## src/rtl/axi_read_arbiter_if.sv

```systemverilog
// AXI read-only bus bundle (AR + R channels) between the arbiter and the
// downstream slave.
interface axi_read_arbiter_if #(
    parameter int ID_WIDTH   = 13,
    parameter int ADDR_WIDTH = 64,
    parameter int DATA_WIDTH = 64
);
    logic [ID_WIDTH-1:0]   arid;
    logic [ADDR_WIDTH-1:0] araddr;
    logic [7:0]            arlen;
    logic [2:0]            arsize;
    logic [1:0]            arburst;
    logic                  arlock;
    logic [3:0]            arcache;
    logic [2:0]            arprot;
    logic                  arvalid;
    logic                  arready;

    logic [ID_WIDTH-1:0]   rid;
    logic [DATA_WIDTH-1:0] rdata;
    logic [1:0]            rresp;
    logic                  rlast;
    logic                  rvalid;
    logic                  rready;

    modport master (
        output arid, araddr, arlen, arsize, arburst,
        output arlock, arcache, arprot, arvalid,
        input  arready,
        input  rid, rdata, rresp, rlast, rvalid,
        output rready
    );

    modport slave (
        input  arid, araddr, arlen, arsize, arburst,
        input  arlock, arcache, arprot, arvalid,
        output arready,
        output rid, rdata, rresp, rlast, rvalid,
        input  rready
    );
endinterface

```

## src/rtl/axi_read_arbiter.sv

```systemverilog
// Two-requester AXI read arbiter, one burst in flight; round-robin by
// default, fixed priority (requester 0) when AXI_RDARB_FIXED_PRIO_EN is set.
module axi_read_arbiter #(
    parameter int ID_WIDTH   = 13,
    parameter int ADDR_WIDTH = 64,
    parameter int DATA_WIDTH = 64
) (
    input  logic                    clk,
    input  logic                    reset_n,
    input  logic [1:0]              req_valid,
    output logic [1:0]              req_ready,
    input  logic [2*ADDR_WIDTH-1:0] req_addr,
    input  logic [15:0]             req_len,
    input  logic [3:0]              req_burst,
    output logic [1:0]              rsp_valid,
    output logic [DATA_WIDTH-1:0]   rsp_data,
    output logic                    rsp_last,
    output logic                    rsp_err,
    output logic                    id_err,
    axi_read_arbiter_if.master      m_axi
);

    localparam logic [1:0] IDLE = 2'd0;
    localparam logic [1:0] ADDR = 2'd1;
    localparam logic [1:0] DATA = 2'd2;

    logic [1:0]            state_q, state_d;
    logic                  grant_q, grant_d;
    logic [ADDR_WIDTH-1:0] araddr_q, araddr_d;
    logic [7:0]            arlen_q, arlen_d;
    logic [1:0]            arburst_q, arburst_d;
    logic [2:0]            arsize_q, arsize_d;
    logic                  arvalid_q, arvalid_d;
    logic                  rready_q, rready_d;
    logic                  id_err_q, id_err_d;

    logic win;
    logic beat;
    logic id_ok;
    logic hit;
    logic done;
    logic unused_rresp0;

    assign beat  = m_axi.rvalid & rready_q;
    assign id_ok = m_axi.rid == {{(ID_WIDTH-1){1'b0}}, grant_q};
    assign hit   = beat & id_ok;
    assign done  = (state_q == DATA) & hit & m_axi.rlast;

`ifdef AXI_RDARB_FIXED_PRIO_EN
    // Requester 0 wins whenever it asks.
    assign win = ~req_valid[0];
`else
    logic rr_q, rr_d;

    assign win  = (req_valid == 2'b11) ? rr_q : req_valid[1];
    assign rr_d = done ? ~grant_q : rr_q;

    always_ff @(posedge clk or negedge reset_n) begin
        if (!reset_n) begin
            rr_q <= 1'b0;
        end else begin
            rr_q <= rr_d;
        end
    end
`endif

    always_comb begin
        req_ready = 2'b00;
        if (state_q == IDLE && |req_valid) begin
            req_ready = win ? 2'b10 : 2'b01;
        end
    end

    always_comb begin
        state_d   = state_q;
        grant_d   = grant_q;
        araddr_d  = araddr_q;
        arlen_d   = arlen_q;
        arburst_d = arburst_q;
        arsize_d  = arsize_q;
        arvalid_d = arvalid_q;
        rready_d  = rready_q;
        id_err_d  = id_err_q | (beat & ~id_ok);
        unique case (state_q)
            IDLE: begin
                if (|req_valid) begin
                    grant_d   = win;
                    araddr_d  = win ? req_addr[2*ADDR_WIDTH-1:ADDR_WIDTH]
                                    : req_addr[ADDR_WIDTH-1:0];
                    arlen_d   = win ? req_len[15:8] : req_len[7:0];
                    arburst_d = win ? req_burst[3:2] : req_burst[1:0];
                    arsize_d  = 3'b011;
                    arvalid_d = 1'b1;
                    state_d   = ADDR;
                end
            end
            ADDR: begin
                if (m_axi.arready) begin
                    arvalid_d = 1'b0;
                    rready_d  = 1'b1;
                    state_d   = DATA;
                end
            end
            DATA: begin
                if (done) begin
                    rready_d = 1'b0;
                    state_d  = IDLE;
                end
            end
            default: begin
                arvalid_d = 1'b0;
                rready_d  = 1'b0;
                state_d   = IDLE;
            end
        endcase
    end

    always_ff @(posedge clk or negedge reset_n) begin
        if (!reset_n) begin
            state_q   <= IDLE;
            grant_q   <= 1'b0;
            araddr_q  <= '0;
            arlen_q   <= '0;
            arburst_q <= '0;
            arsize_q  <= '0;
            arvalid_q <= 1'b0;
            rready_q  <= 1'b0;
            id_err_q  <= 1'b0;
        end else begin
            state_q   <= state_d;
            grant_q   <= grant_d;
            araddr_q  <= araddr_d;
            arlen_q   <= arlen_d;
            arburst_q <= arburst_d;
            arsize_q  <= arsize_d;
            arvalid_q <= arvalid_d;
            rready_q  <= rready_d;
            id_err_q  <= id_err_d;
        end
    end

    assign m_axi.arid    = {{(ID_WIDTH-1){1'b0}}, grant_q};
    assign m_axi.araddr  = araddr_q;
    assign m_axi.arlen   = arlen_q;
    assign m_axi.arsize  = arsize_q;
    assign m_axi.arburst = arburst_q;
    assign m_axi.arlock  = 1'b0;
    assign m_axi.arcache = 4'b0000;
    assign m_axi.arprot  = 3'b000;
    assign m_axi.arvalid = arvalid_q;
    assign m_axi.rready  = rready_q;

    // Mismatched-ID beats are swallowed: no strobe, last or error escapes.
    assign rsp_valid = hit ? (grant_q ? 2'b10 : 2'b01) : 2'b00;
    assign rsp_data  = m_axi.rdata;
    assign rsp_last  = hit & m_axi.rlast;
    assign rsp_err   = hit & m_axi.rresp[1];
    assign id_err    = id_err_q;

    assign unused_rresp0 = m_axi.rresp[0];

endmodule
```

## src/flat_wrapper.sv

```systemverilog
// flat-port wrapper written by rule: the top's interface ports become plain ports
module axi_read_arbiter_flat 
#(
    parameter int ID_WIDTH   = 13,
    parameter int ADDR_WIDTH = 64,
    parameter int DATA_WIDTH = 64
)
  (clk, reset_n, req_valid, req_ready, req_addr, req_len, req_burst, rsp_valid, rsp_data, rsp_last, rsp_err, id_err, m_axi_arid, m_axi_araddr, m_axi_arlen, m_axi_arsize, m_axi_arburst, m_axi_arlock, m_axi_arcache, m_axi_arprot, m_axi_arvalid, m_axi_arready, m_axi_rid, m_axi_rdata, m_axi_rresp, m_axi_rlast, m_axi_rvalid, m_axi_rready);
  axi_read_arbiter_if #(.ID_WIDTH(ID_WIDTH), .ADDR_WIDTH(ADDR_WIDTH), .DATA_WIDTH(DATA_WIDTH)) m_axi_i ();
  input  logic clk;
  input  logic reset_n;
  input  logic [1:0] req_valid;
  output logic [1:0] req_ready;
  input  logic [2*ADDR_WIDTH-1:0] req_addr;
  input  logic [15:0] req_len;
  input  logic [3:0] req_burst;
  output logic [1:0] rsp_valid;
  output logic [DATA_WIDTH-1:0] rsp_data;
  output logic rsp_last;
  output logic rsp_err;
  output logic id_err;
  output wire logic [$bits(m_axi_i.arid)-1:0] m_axi_arid;
  output wire logic [$bits(m_axi_i.araddr)-1:0] m_axi_araddr;
  output wire logic [$bits(m_axi_i.arlen)-1:0] m_axi_arlen;
  output wire logic [$bits(m_axi_i.arsize)-1:0] m_axi_arsize;
  output wire logic [$bits(m_axi_i.arburst)-1:0] m_axi_arburst;
  output wire logic [$bits(m_axi_i.arlock)-1:0] m_axi_arlock;
  output wire logic [$bits(m_axi_i.arcache)-1:0] m_axi_arcache;
  output wire logic [$bits(m_axi_i.arprot)-1:0] m_axi_arprot;
  output wire logic [$bits(m_axi_i.arvalid)-1:0] m_axi_arvalid;
  input wire logic [$bits(m_axi_i.arready)-1:0] m_axi_arready;
  input wire logic [$bits(m_axi_i.rid)-1:0] m_axi_rid;
  input wire logic [$bits(m_axi_i.rdata)-1:0] m_axi_rdata;
  input wire logic [$bits(m_axi_i.rresp)-1:0] m_axi_rresp;
  input wire logic [$bits(m_axi_i.rlast)-1:0] m_axi_rlast;
  input wire logic [$bits(m_axi_i.rvalid)-1:0] m_axi_rvalid;
  output wire logic [$bits(m_axi_i.rready)-1:0] m_axi_rready;
  assign m_axi_arid = m_axi_i.arid;
  assign m_axi_araddr = m_axi_i.araddr;
  assign m_axi_arlen = m_axi_i.arlen;
  assign m_axi_arsize = m_axi_i.arsize;
  assign m_axi_arburst = m_axi_i.arburst;
  assign m_axi_arlock = m_axi_i.arlock;
  assign m_axi_arcache = m_axi_i.arcache;
  assign m_axi_arprot = m_axi_i.arprot;
  assign m_axi_arvalid = m_axi_i.arvalid;
  assign m_axi_i.arready = m_axi_arready;
  assign m_axi_i.rid = m_axi_rid;
  assign m_axi_i.rdata = m_axi_rdata;
  assign m_axi_i.rresp = m_axi_rresp;
  assign m_axi_i.rlast = m_axi_rlast;
  assign m_axi_i.rvalid = m_axi_rvalid;
  assign m_axi_rready = m_axi_i.rready;
  axi_read_arbiter #(.ID_WIDTH(ID_WIDTH), .ADDR_WIDTH(ADDR_WIDTH), .DATA_WIDTH(DATA_WIDTH)) u_core (.clk(clk), .reset_n(reset_n), .req_valid(req_valid), .req_ready(req_ready), .req_addr(req_addr), .req_len(req_len), .req_burst(req_burst), .rsp_valid(rsp_valid), .rsp_data(rsp_data), .rsp_last(rsp_last), .rsp_err(rsp_err), .id_err(id_err), .m_axi(m_axi_i));
endmodule
```

## config.mk

```make
export PLATFORM = asap7
export DESIGN_NAME = axi_read_arbiter_flat
export DESIGN_NICKNAME = d
export VERILOG_FILES = /design/src/rtl/axi_read_arbiter_if.sv /design/src/rtl/axi_read_arbiter.sv /design/src/flat_wrapper.sv
export SDC_FILE = /design/constraint.sdc
export NUM_CORES = 1
export LEC_CHECK = 0
export BUFFER_PORTS_ARGS = -buffer_cell BUFx2_ASAP7_75t_R
export CAP_MARGIN = 5
export CORE_MARGIN = 2.5
export CORE_UTILIZATION = 41
export CORNER = TC
export DETAILED_ROUTE_END_ITERATION = 12
export HOLD_SLACK_MARGIN = 5.0
export PLACE_DENSITY = 0.87
export SLEW_MARGIN = 20
export SYNTH_ARGS = -nofsm -noshare
export SYNTH_HDL_FRONTEND = slang
export SYNTH_SLANG_ARGS = --single-unit
```

## constraint.sdc

```tcl
# times in ps, capacitances in fF
create_clock -name clk -period 270 [get_ports clk]
set_clock_uncertainty 10 [all_clocks]
set_input_delay 0 -clock clk [delete_from_list [all_inputs] [get_ports clk]]
set_output_delay 0 -clock clk [all_outputs]
set_load 0.5 [all_outputs]
```

# Yosys cells after proc, flatten, opt, wreduce, memory -nomap -nowiden
# Index checks and enable logic that the tools add are counted.
dict set report totals {
  in_bits 234
  ff_bits 82
  out_inout_bits 171
}
dict set report op_classes {
  eq_ne 7
  reduce_logical 7
  bitwise 12
  mux 18
}
# cell n
set ops {}
lappend ops {{two-way mux 64 bit} 1}
lappend ops {{two-way mux 2 bit} 8}
lappend ops {{== test 13 x 1 -> 1 bit} 1}
lappend ops {{AND reduction 3 bit} 3}
lappend ops {{two-way mux 8 bit} 1}
lappend ops {{AND 1 bit} 7}
lappend ops {{case mux 1 bit (3 select lines)} 2}
lappend ops {{case mux 2 bit (3 select lines)} 1}
lappend ops {{two-way mux 1 bit} 5}
lappend ops {{== test 2 bit (second input constant)} 2}
lappend ops {{inequality test 2 bit (second input constant)} 2}
lappend ops {{inverter 1 bit} 4}
lappend ops {{== test 2 x 1 -> 1 bit (second input constant)} 1}
lappend ops {{logical NOT 2 bit} 1}
lappend ops {{inequality test 2 x 1 -> 1 bit (second input constant)} 1}
lappend ops {{AND reduction 2 bit} 1}
lappend ops {{OR reduction 2 bit} 1}
lappend ops {{logical AND 1 bit} 1}
lappend ops {{bitwise OR 1 bit} 1}

# Logic depth before layout (Yosys ltp)
dict set report depth {
  word_depth 6
  ltp_mapped 5
}

# Worst setup path before layout
# OpenSTA, ideal clock, no wires.
dict set report synth_path {
  path_kind {flip-flop to flip-flop}
  from {register u_core.state_q[1]}
  to {register u_core.araddr_q[0] (netlist: u_core.m_axi.araddr[0])}
  required_time_ps 251.5
  path_stages_with_launch 6
  path_buffers 2
  t_arrival_ps 238.9
  setup_slack_ps 12.6
  cell_sequence {DFFASRHQNx1 > AND2x2 > OA211x2 > BUFx3 > BUFx2 > AO222x2}
}
dict set report synth_via {
  elab_chain_cells 2
}
# element line_no
set synth_rtl {}
lappend synth_rtl {{from (decl)} axi_read_arbiter.sv:27} ;# logic [1:0] state_q, state_d;
lappend synth_rtl {{from (signal assigned)} axi_read_arbiter.sv:130} ;# state_q <= state_d;
lappend synth_rtl {{logical NOT 2 bit} axi_read_arbiter.sv:84} ;# unique case (state_q)
lappend synth_rtl {{AND reduction 2 bit (no source line)} n/a}
lappend synth_rtl {{to (signal assigned)} axi_read_arbiter.sv:132} ;# araddr_q <= araddr_d;
lappend synth_rtl {{to (decl)} axi_read_arbiter.sv:29} ;# logic [ADDR_WIDTH-1:0] araddr_q, araddr_d;
# No other way between the ends.
# A chain may end at the register's enable or synchronous reset.

# Final worst setup path
dict set report layout_path {
  from {register u_core.grant_q}
  to {output port rsp_last}
}
dict set report layout_via {
  elab_chain_cells 3
}
# element line_no
set layout_rtl {}
lappend layout_rtl {{from (decl)} axi_read_arbiter.sv:28} ;# logic grant_q, grant_d;
lappend layout_rtl {{from (signal assigned)} axi_read_arbiter.sv:131} ;# grant_q <= grant_d;
lappend layout_rtl {{== test 13 x 1 -> 1 bit} axi_read_arbiter.sv:45} ;# assign id_ok = m_axi.rid == {{(ID_WIDTH-1){1'b0}}, grant_q};
lappend layout_rtl {{AND 1 bit} axi_read_arbiter.sv:46} ;# assign hit = beat & id_ok;
lappend layout_rtl {{AND 1 bit} axi_read_arbiter.sv:156} ;# assign rsp_last = hit & m_axi.rlast;
lappend layout_rtl {{to (decl)} flat_wrapper.sv:19} ;# output logic rsp_last;
# No other way between the ends.

==> results.md <==
- Starting Density: 0.428
- CP cell instances: XNOR2x2 -> OR4x1 -> OR3x1 -> INVx1 -> BUFx3
- Number of vias per cell: about 6.6
- Sw frac: 0.330
- Worst path max stage delay: 65 ps
- Core area: 139 um2
- Cell area after synthesis: 59.3 um2
- R2r setup slk: 4 ps
- Clock share of power: 0.125
- Most common cell after layout, fill and taps aside: BUFx2
- Area growth syn-to-layout: 78.7%
- Slew Limit Fails: 0
- Synth Area per Inst: 0.153 um2
- Share of layout cells above drive strength 1: 0.710
- Clock slew at reported path FFs: 26 ps
- Max VDD drop: 9.09 mV
- HP Class: in2reg
- Total power: 1.89 mW
- Post-DP HPWL: ~1.7 mm
- DRT iter0 DRCs: 231
- Max-cap violations: 0
- Fmax: 3.45 GHz
- Yosys warnings: 1
- Slowest CP cell: DFFASRHQNx1
- Failing checks: negative hold slack, negative setup slack
- WL M2: ~670 um
- LEAKAGE: 77.6 nW
- Status: complete, but fails checks
- Maximum fanout along the worst path: 3
- Reg-to-Reg Start: u_core.state_q[1]$_DFFE_PN0P_
- ANT nets after route: 0
- Clock buffer depth: 2
- Multi-input logic area: 16.2 um2
- Worst r2r path cells: 5
- Nets: 1238
- CTS H-Tree Depth: 3
- R2r endpoint: u_core.m_axi.araddr[16]$_DFFE_PN0P_
- Pin count of the biggest net entering global routing: 83
- DR WL M4: 559 um
- Final number of setup-violating endpoints: 4
- Fillers: ~460
- Worst Hold End: u_core.m_axi.araddr[0]$_DFFE_PN0P_
- Cells after DPL: 728
- Global-route wire length before repair: 3.32 mm
- Most frequent cells in the layout: BUFx2 (584), INVx1 (87), DFFASRHQNx1 (82), TIEHIx1 (82), AO222x2 (74)
- WHS Path Cells: 4
- WL final: 2.98 mm
- I/O Buffers: 254
- I/O Pins: 405
- Final hold violation count: 120
- Yosys cell types: 21
- Number of global-route vias before repair: approximately 5800
- Worst Path Arrival: 280 ps
- Total CTS buffers: 9
- Worst Setup Start Kind: flop
- Final core utilization: 0.765
- Data required, critical path: 260 ps
- First drt pass iteration count: 6
- RSZ-0062 raised after global routing: true
- M3 wire length: 1.39 mm
- Remaining Overflow, GRT: 0
- Cell count after synthesis: slightly below 400
- Flop pwr share: 0.346
- Row cnt: 43
- Combinational Power Share: 0.529
- Internal power: 1.26 mW
- Non-Filler Instances: 1095
- Slew HR: 0.333
- Seq/Total Area, Yosys: 0.524
- Ant. Diodes: 0
- Worst skew pair latency: 65 ps
- PD cells: ~18000 nW/um2
- CTS sink count: 82
- Critical path class: reg2out
- TritonCTS clock tree: built
- Aggregate global-route resource usage: 0.0935
- CP Capture Type: primary output
- Min-delay src: req_addr[64]
- NetSw: around 0.62 mW
- Die height: 17.0 um
- Tcrit/Tclk final: 1.07
- Seq cells post-synth: a little over 80
- Die X-Extent: 17.0 um
- Clk root buf: BUFx4
- Via count: 7281
- Clock period minus worst slack: just under 300 ps
- Placer Congestion: 0.568
- Register area: between 30 and 40 um2
- Worst setup margin: -19.8 ps
- Total die area: 290 um2
- Avg WL per Cell: 2.72 um
- Worst hold slack: -18.2 ps
- DRC: 0
- Worst slew pin tran: 213 ps
[how the worst max path moves through the flow]
stage	slack, ps	cells after the start	from	end
4_1_cts	-18	5	u_core.grant_q$_DFFE_PN0P_	rsp_last
5_1_grt	-28	5	u_core.grant_q$_DFFE_PN0P_	rsp_last
3_3_place_gp	31	4	u_core.grant_q$_DFFE_PN0P_	u_core.m_axi.rready$_DFFE_PN0P_
2_1_floorplan	13	5	u_core.state_q[1]$_DFFE_PN0P_	u_core.m_axi.araddr[0]$_DFFE_PN0P_
3_5_place_dp	29	4	u_core.grant_q$_DFFE_PN0P_	u_core.m_axi.rready$_DFFE_PN0P_
6_report	-20	5	u_core.grant_q$_DFFE_PN0P_	rsp_last
[cell type report]
cell class | instances | area share
timing repair buffer | 615 | 0.435
sequential | 82 | 0.293
multi-input combinational | 106 | 0.152
tie | 103 | 0.0425
inverter | 87 | 0.0359
tap | 86 | 0.0237
clock buffer | 13 | 0.0149
clock inverter | 3 | 0.00220
[cell usage after synthesis]
master / count / area [um2]
AO21x1: 4 / 0.350
BUFx2: 107 / 7.80
NAND2x1: 2 / 0.175
INVx1: 87 / 3.81
OR5x1: 1 / 0.117
BUFx3: 4 / 0.350
OR4x1: 4 / 0.408
DFFASRHQNx1: 82 / 31.1
TIELOx1: 1 / 0.0437
AND2x2: 6 / 0.525
OAI21x1: 2 / 0.233
OA211x2: 2 / 0.233
OA21x2: 2 / 0.204
OR3x1: 4 / 0.350
XNOR2x2: 1 / 0.160
NOR3x1: 1 / 0.160
TIEHIx1: 1 / 0.0437
NOR2x1: 1 / 0.0875
AO32x1: 1 / 0.117
AO222x2: 74 / 12.9
AND3x1: 1 / 0.0875
[cells by family after synthesis]
logic type                count (synthesis)  synth area share
DFF                                      82             0.524
AOI/OAI and AO/OA                        85             0.238
buffers and inverters                   198             0.202
and+or+nand+nor                          20            0.0322
other                                     2           0.00148
xor gates and xnor gates                  1           0.00271
[what timing repair did]
item / 4_1_cts / 5_1_grt
endpoints found under the setup margin: 6 / 6
setup buffers: 5 / 8
hold buffers: 152 / 183
endpoints found under the hold margin: 228 / 228
cloned: 1 / 2
pin swaps: 8 / 3
gates resized for setup: 8 / 4
[worst max-delay path, delay by kind of cell, from the launching register on]
kind | cells | cell delay [ps]
flip-flops | 1 | 65
buffers and inverters | 2 | 29
XOR/XNOR | 1 | 40
AND/OR/NAND/NOR | 2 | 81
[state kept, by name, summed over array words and instances, names as in the netlist]
signal / count
u_core.m_axi.araddr: 64
u_core.m_axi.arlen: 8
u_core.m_axi.arburst: 2
u_core.state_q: 2
u_core.grant_q: 1
u_core.id_err: 1
u_core.m_axi.arsize: 1
u_core.m_axi.arvalid: 1
u_core.m_axi.rready: 1
u_core.rr_q: 1
[per-layer routing]
layer,vias to the layer above,track usage,part of all wire
M1,2424,-,-
M2,3579,0.148,0.23
M3,953,0.178,0.47
M4,281,0.0731,0.19
M5,38,0.0617,0.11
M6,6,0.00847,0.0071
M7,-,0,0
[power by group through the flow]
stage	Clock (mW)	Sequential (mW)	Combinational [mW]
CTS	0.235	0.645	0.882
global route	0.246	0.657	1.04
detailed placement	0	0.655	0.821
finish	0.237	0.653	0.999
floorplan	0	0.650	0.536
global placement	0	0.651	0.806
[metrics by stage]
step	setup TNS, ps	setup slack (ps)	instance area [um2]
floorplan	0	12.6	63.7
global placement	0	31.1	77.8
detailed placement	0	28.9	77.8
CTS	-55.8	-17.8	91.5
global route	-97.6	-28.5	106
finish	-70.1	-19.8	106
(Power assumes the default switching activity.)
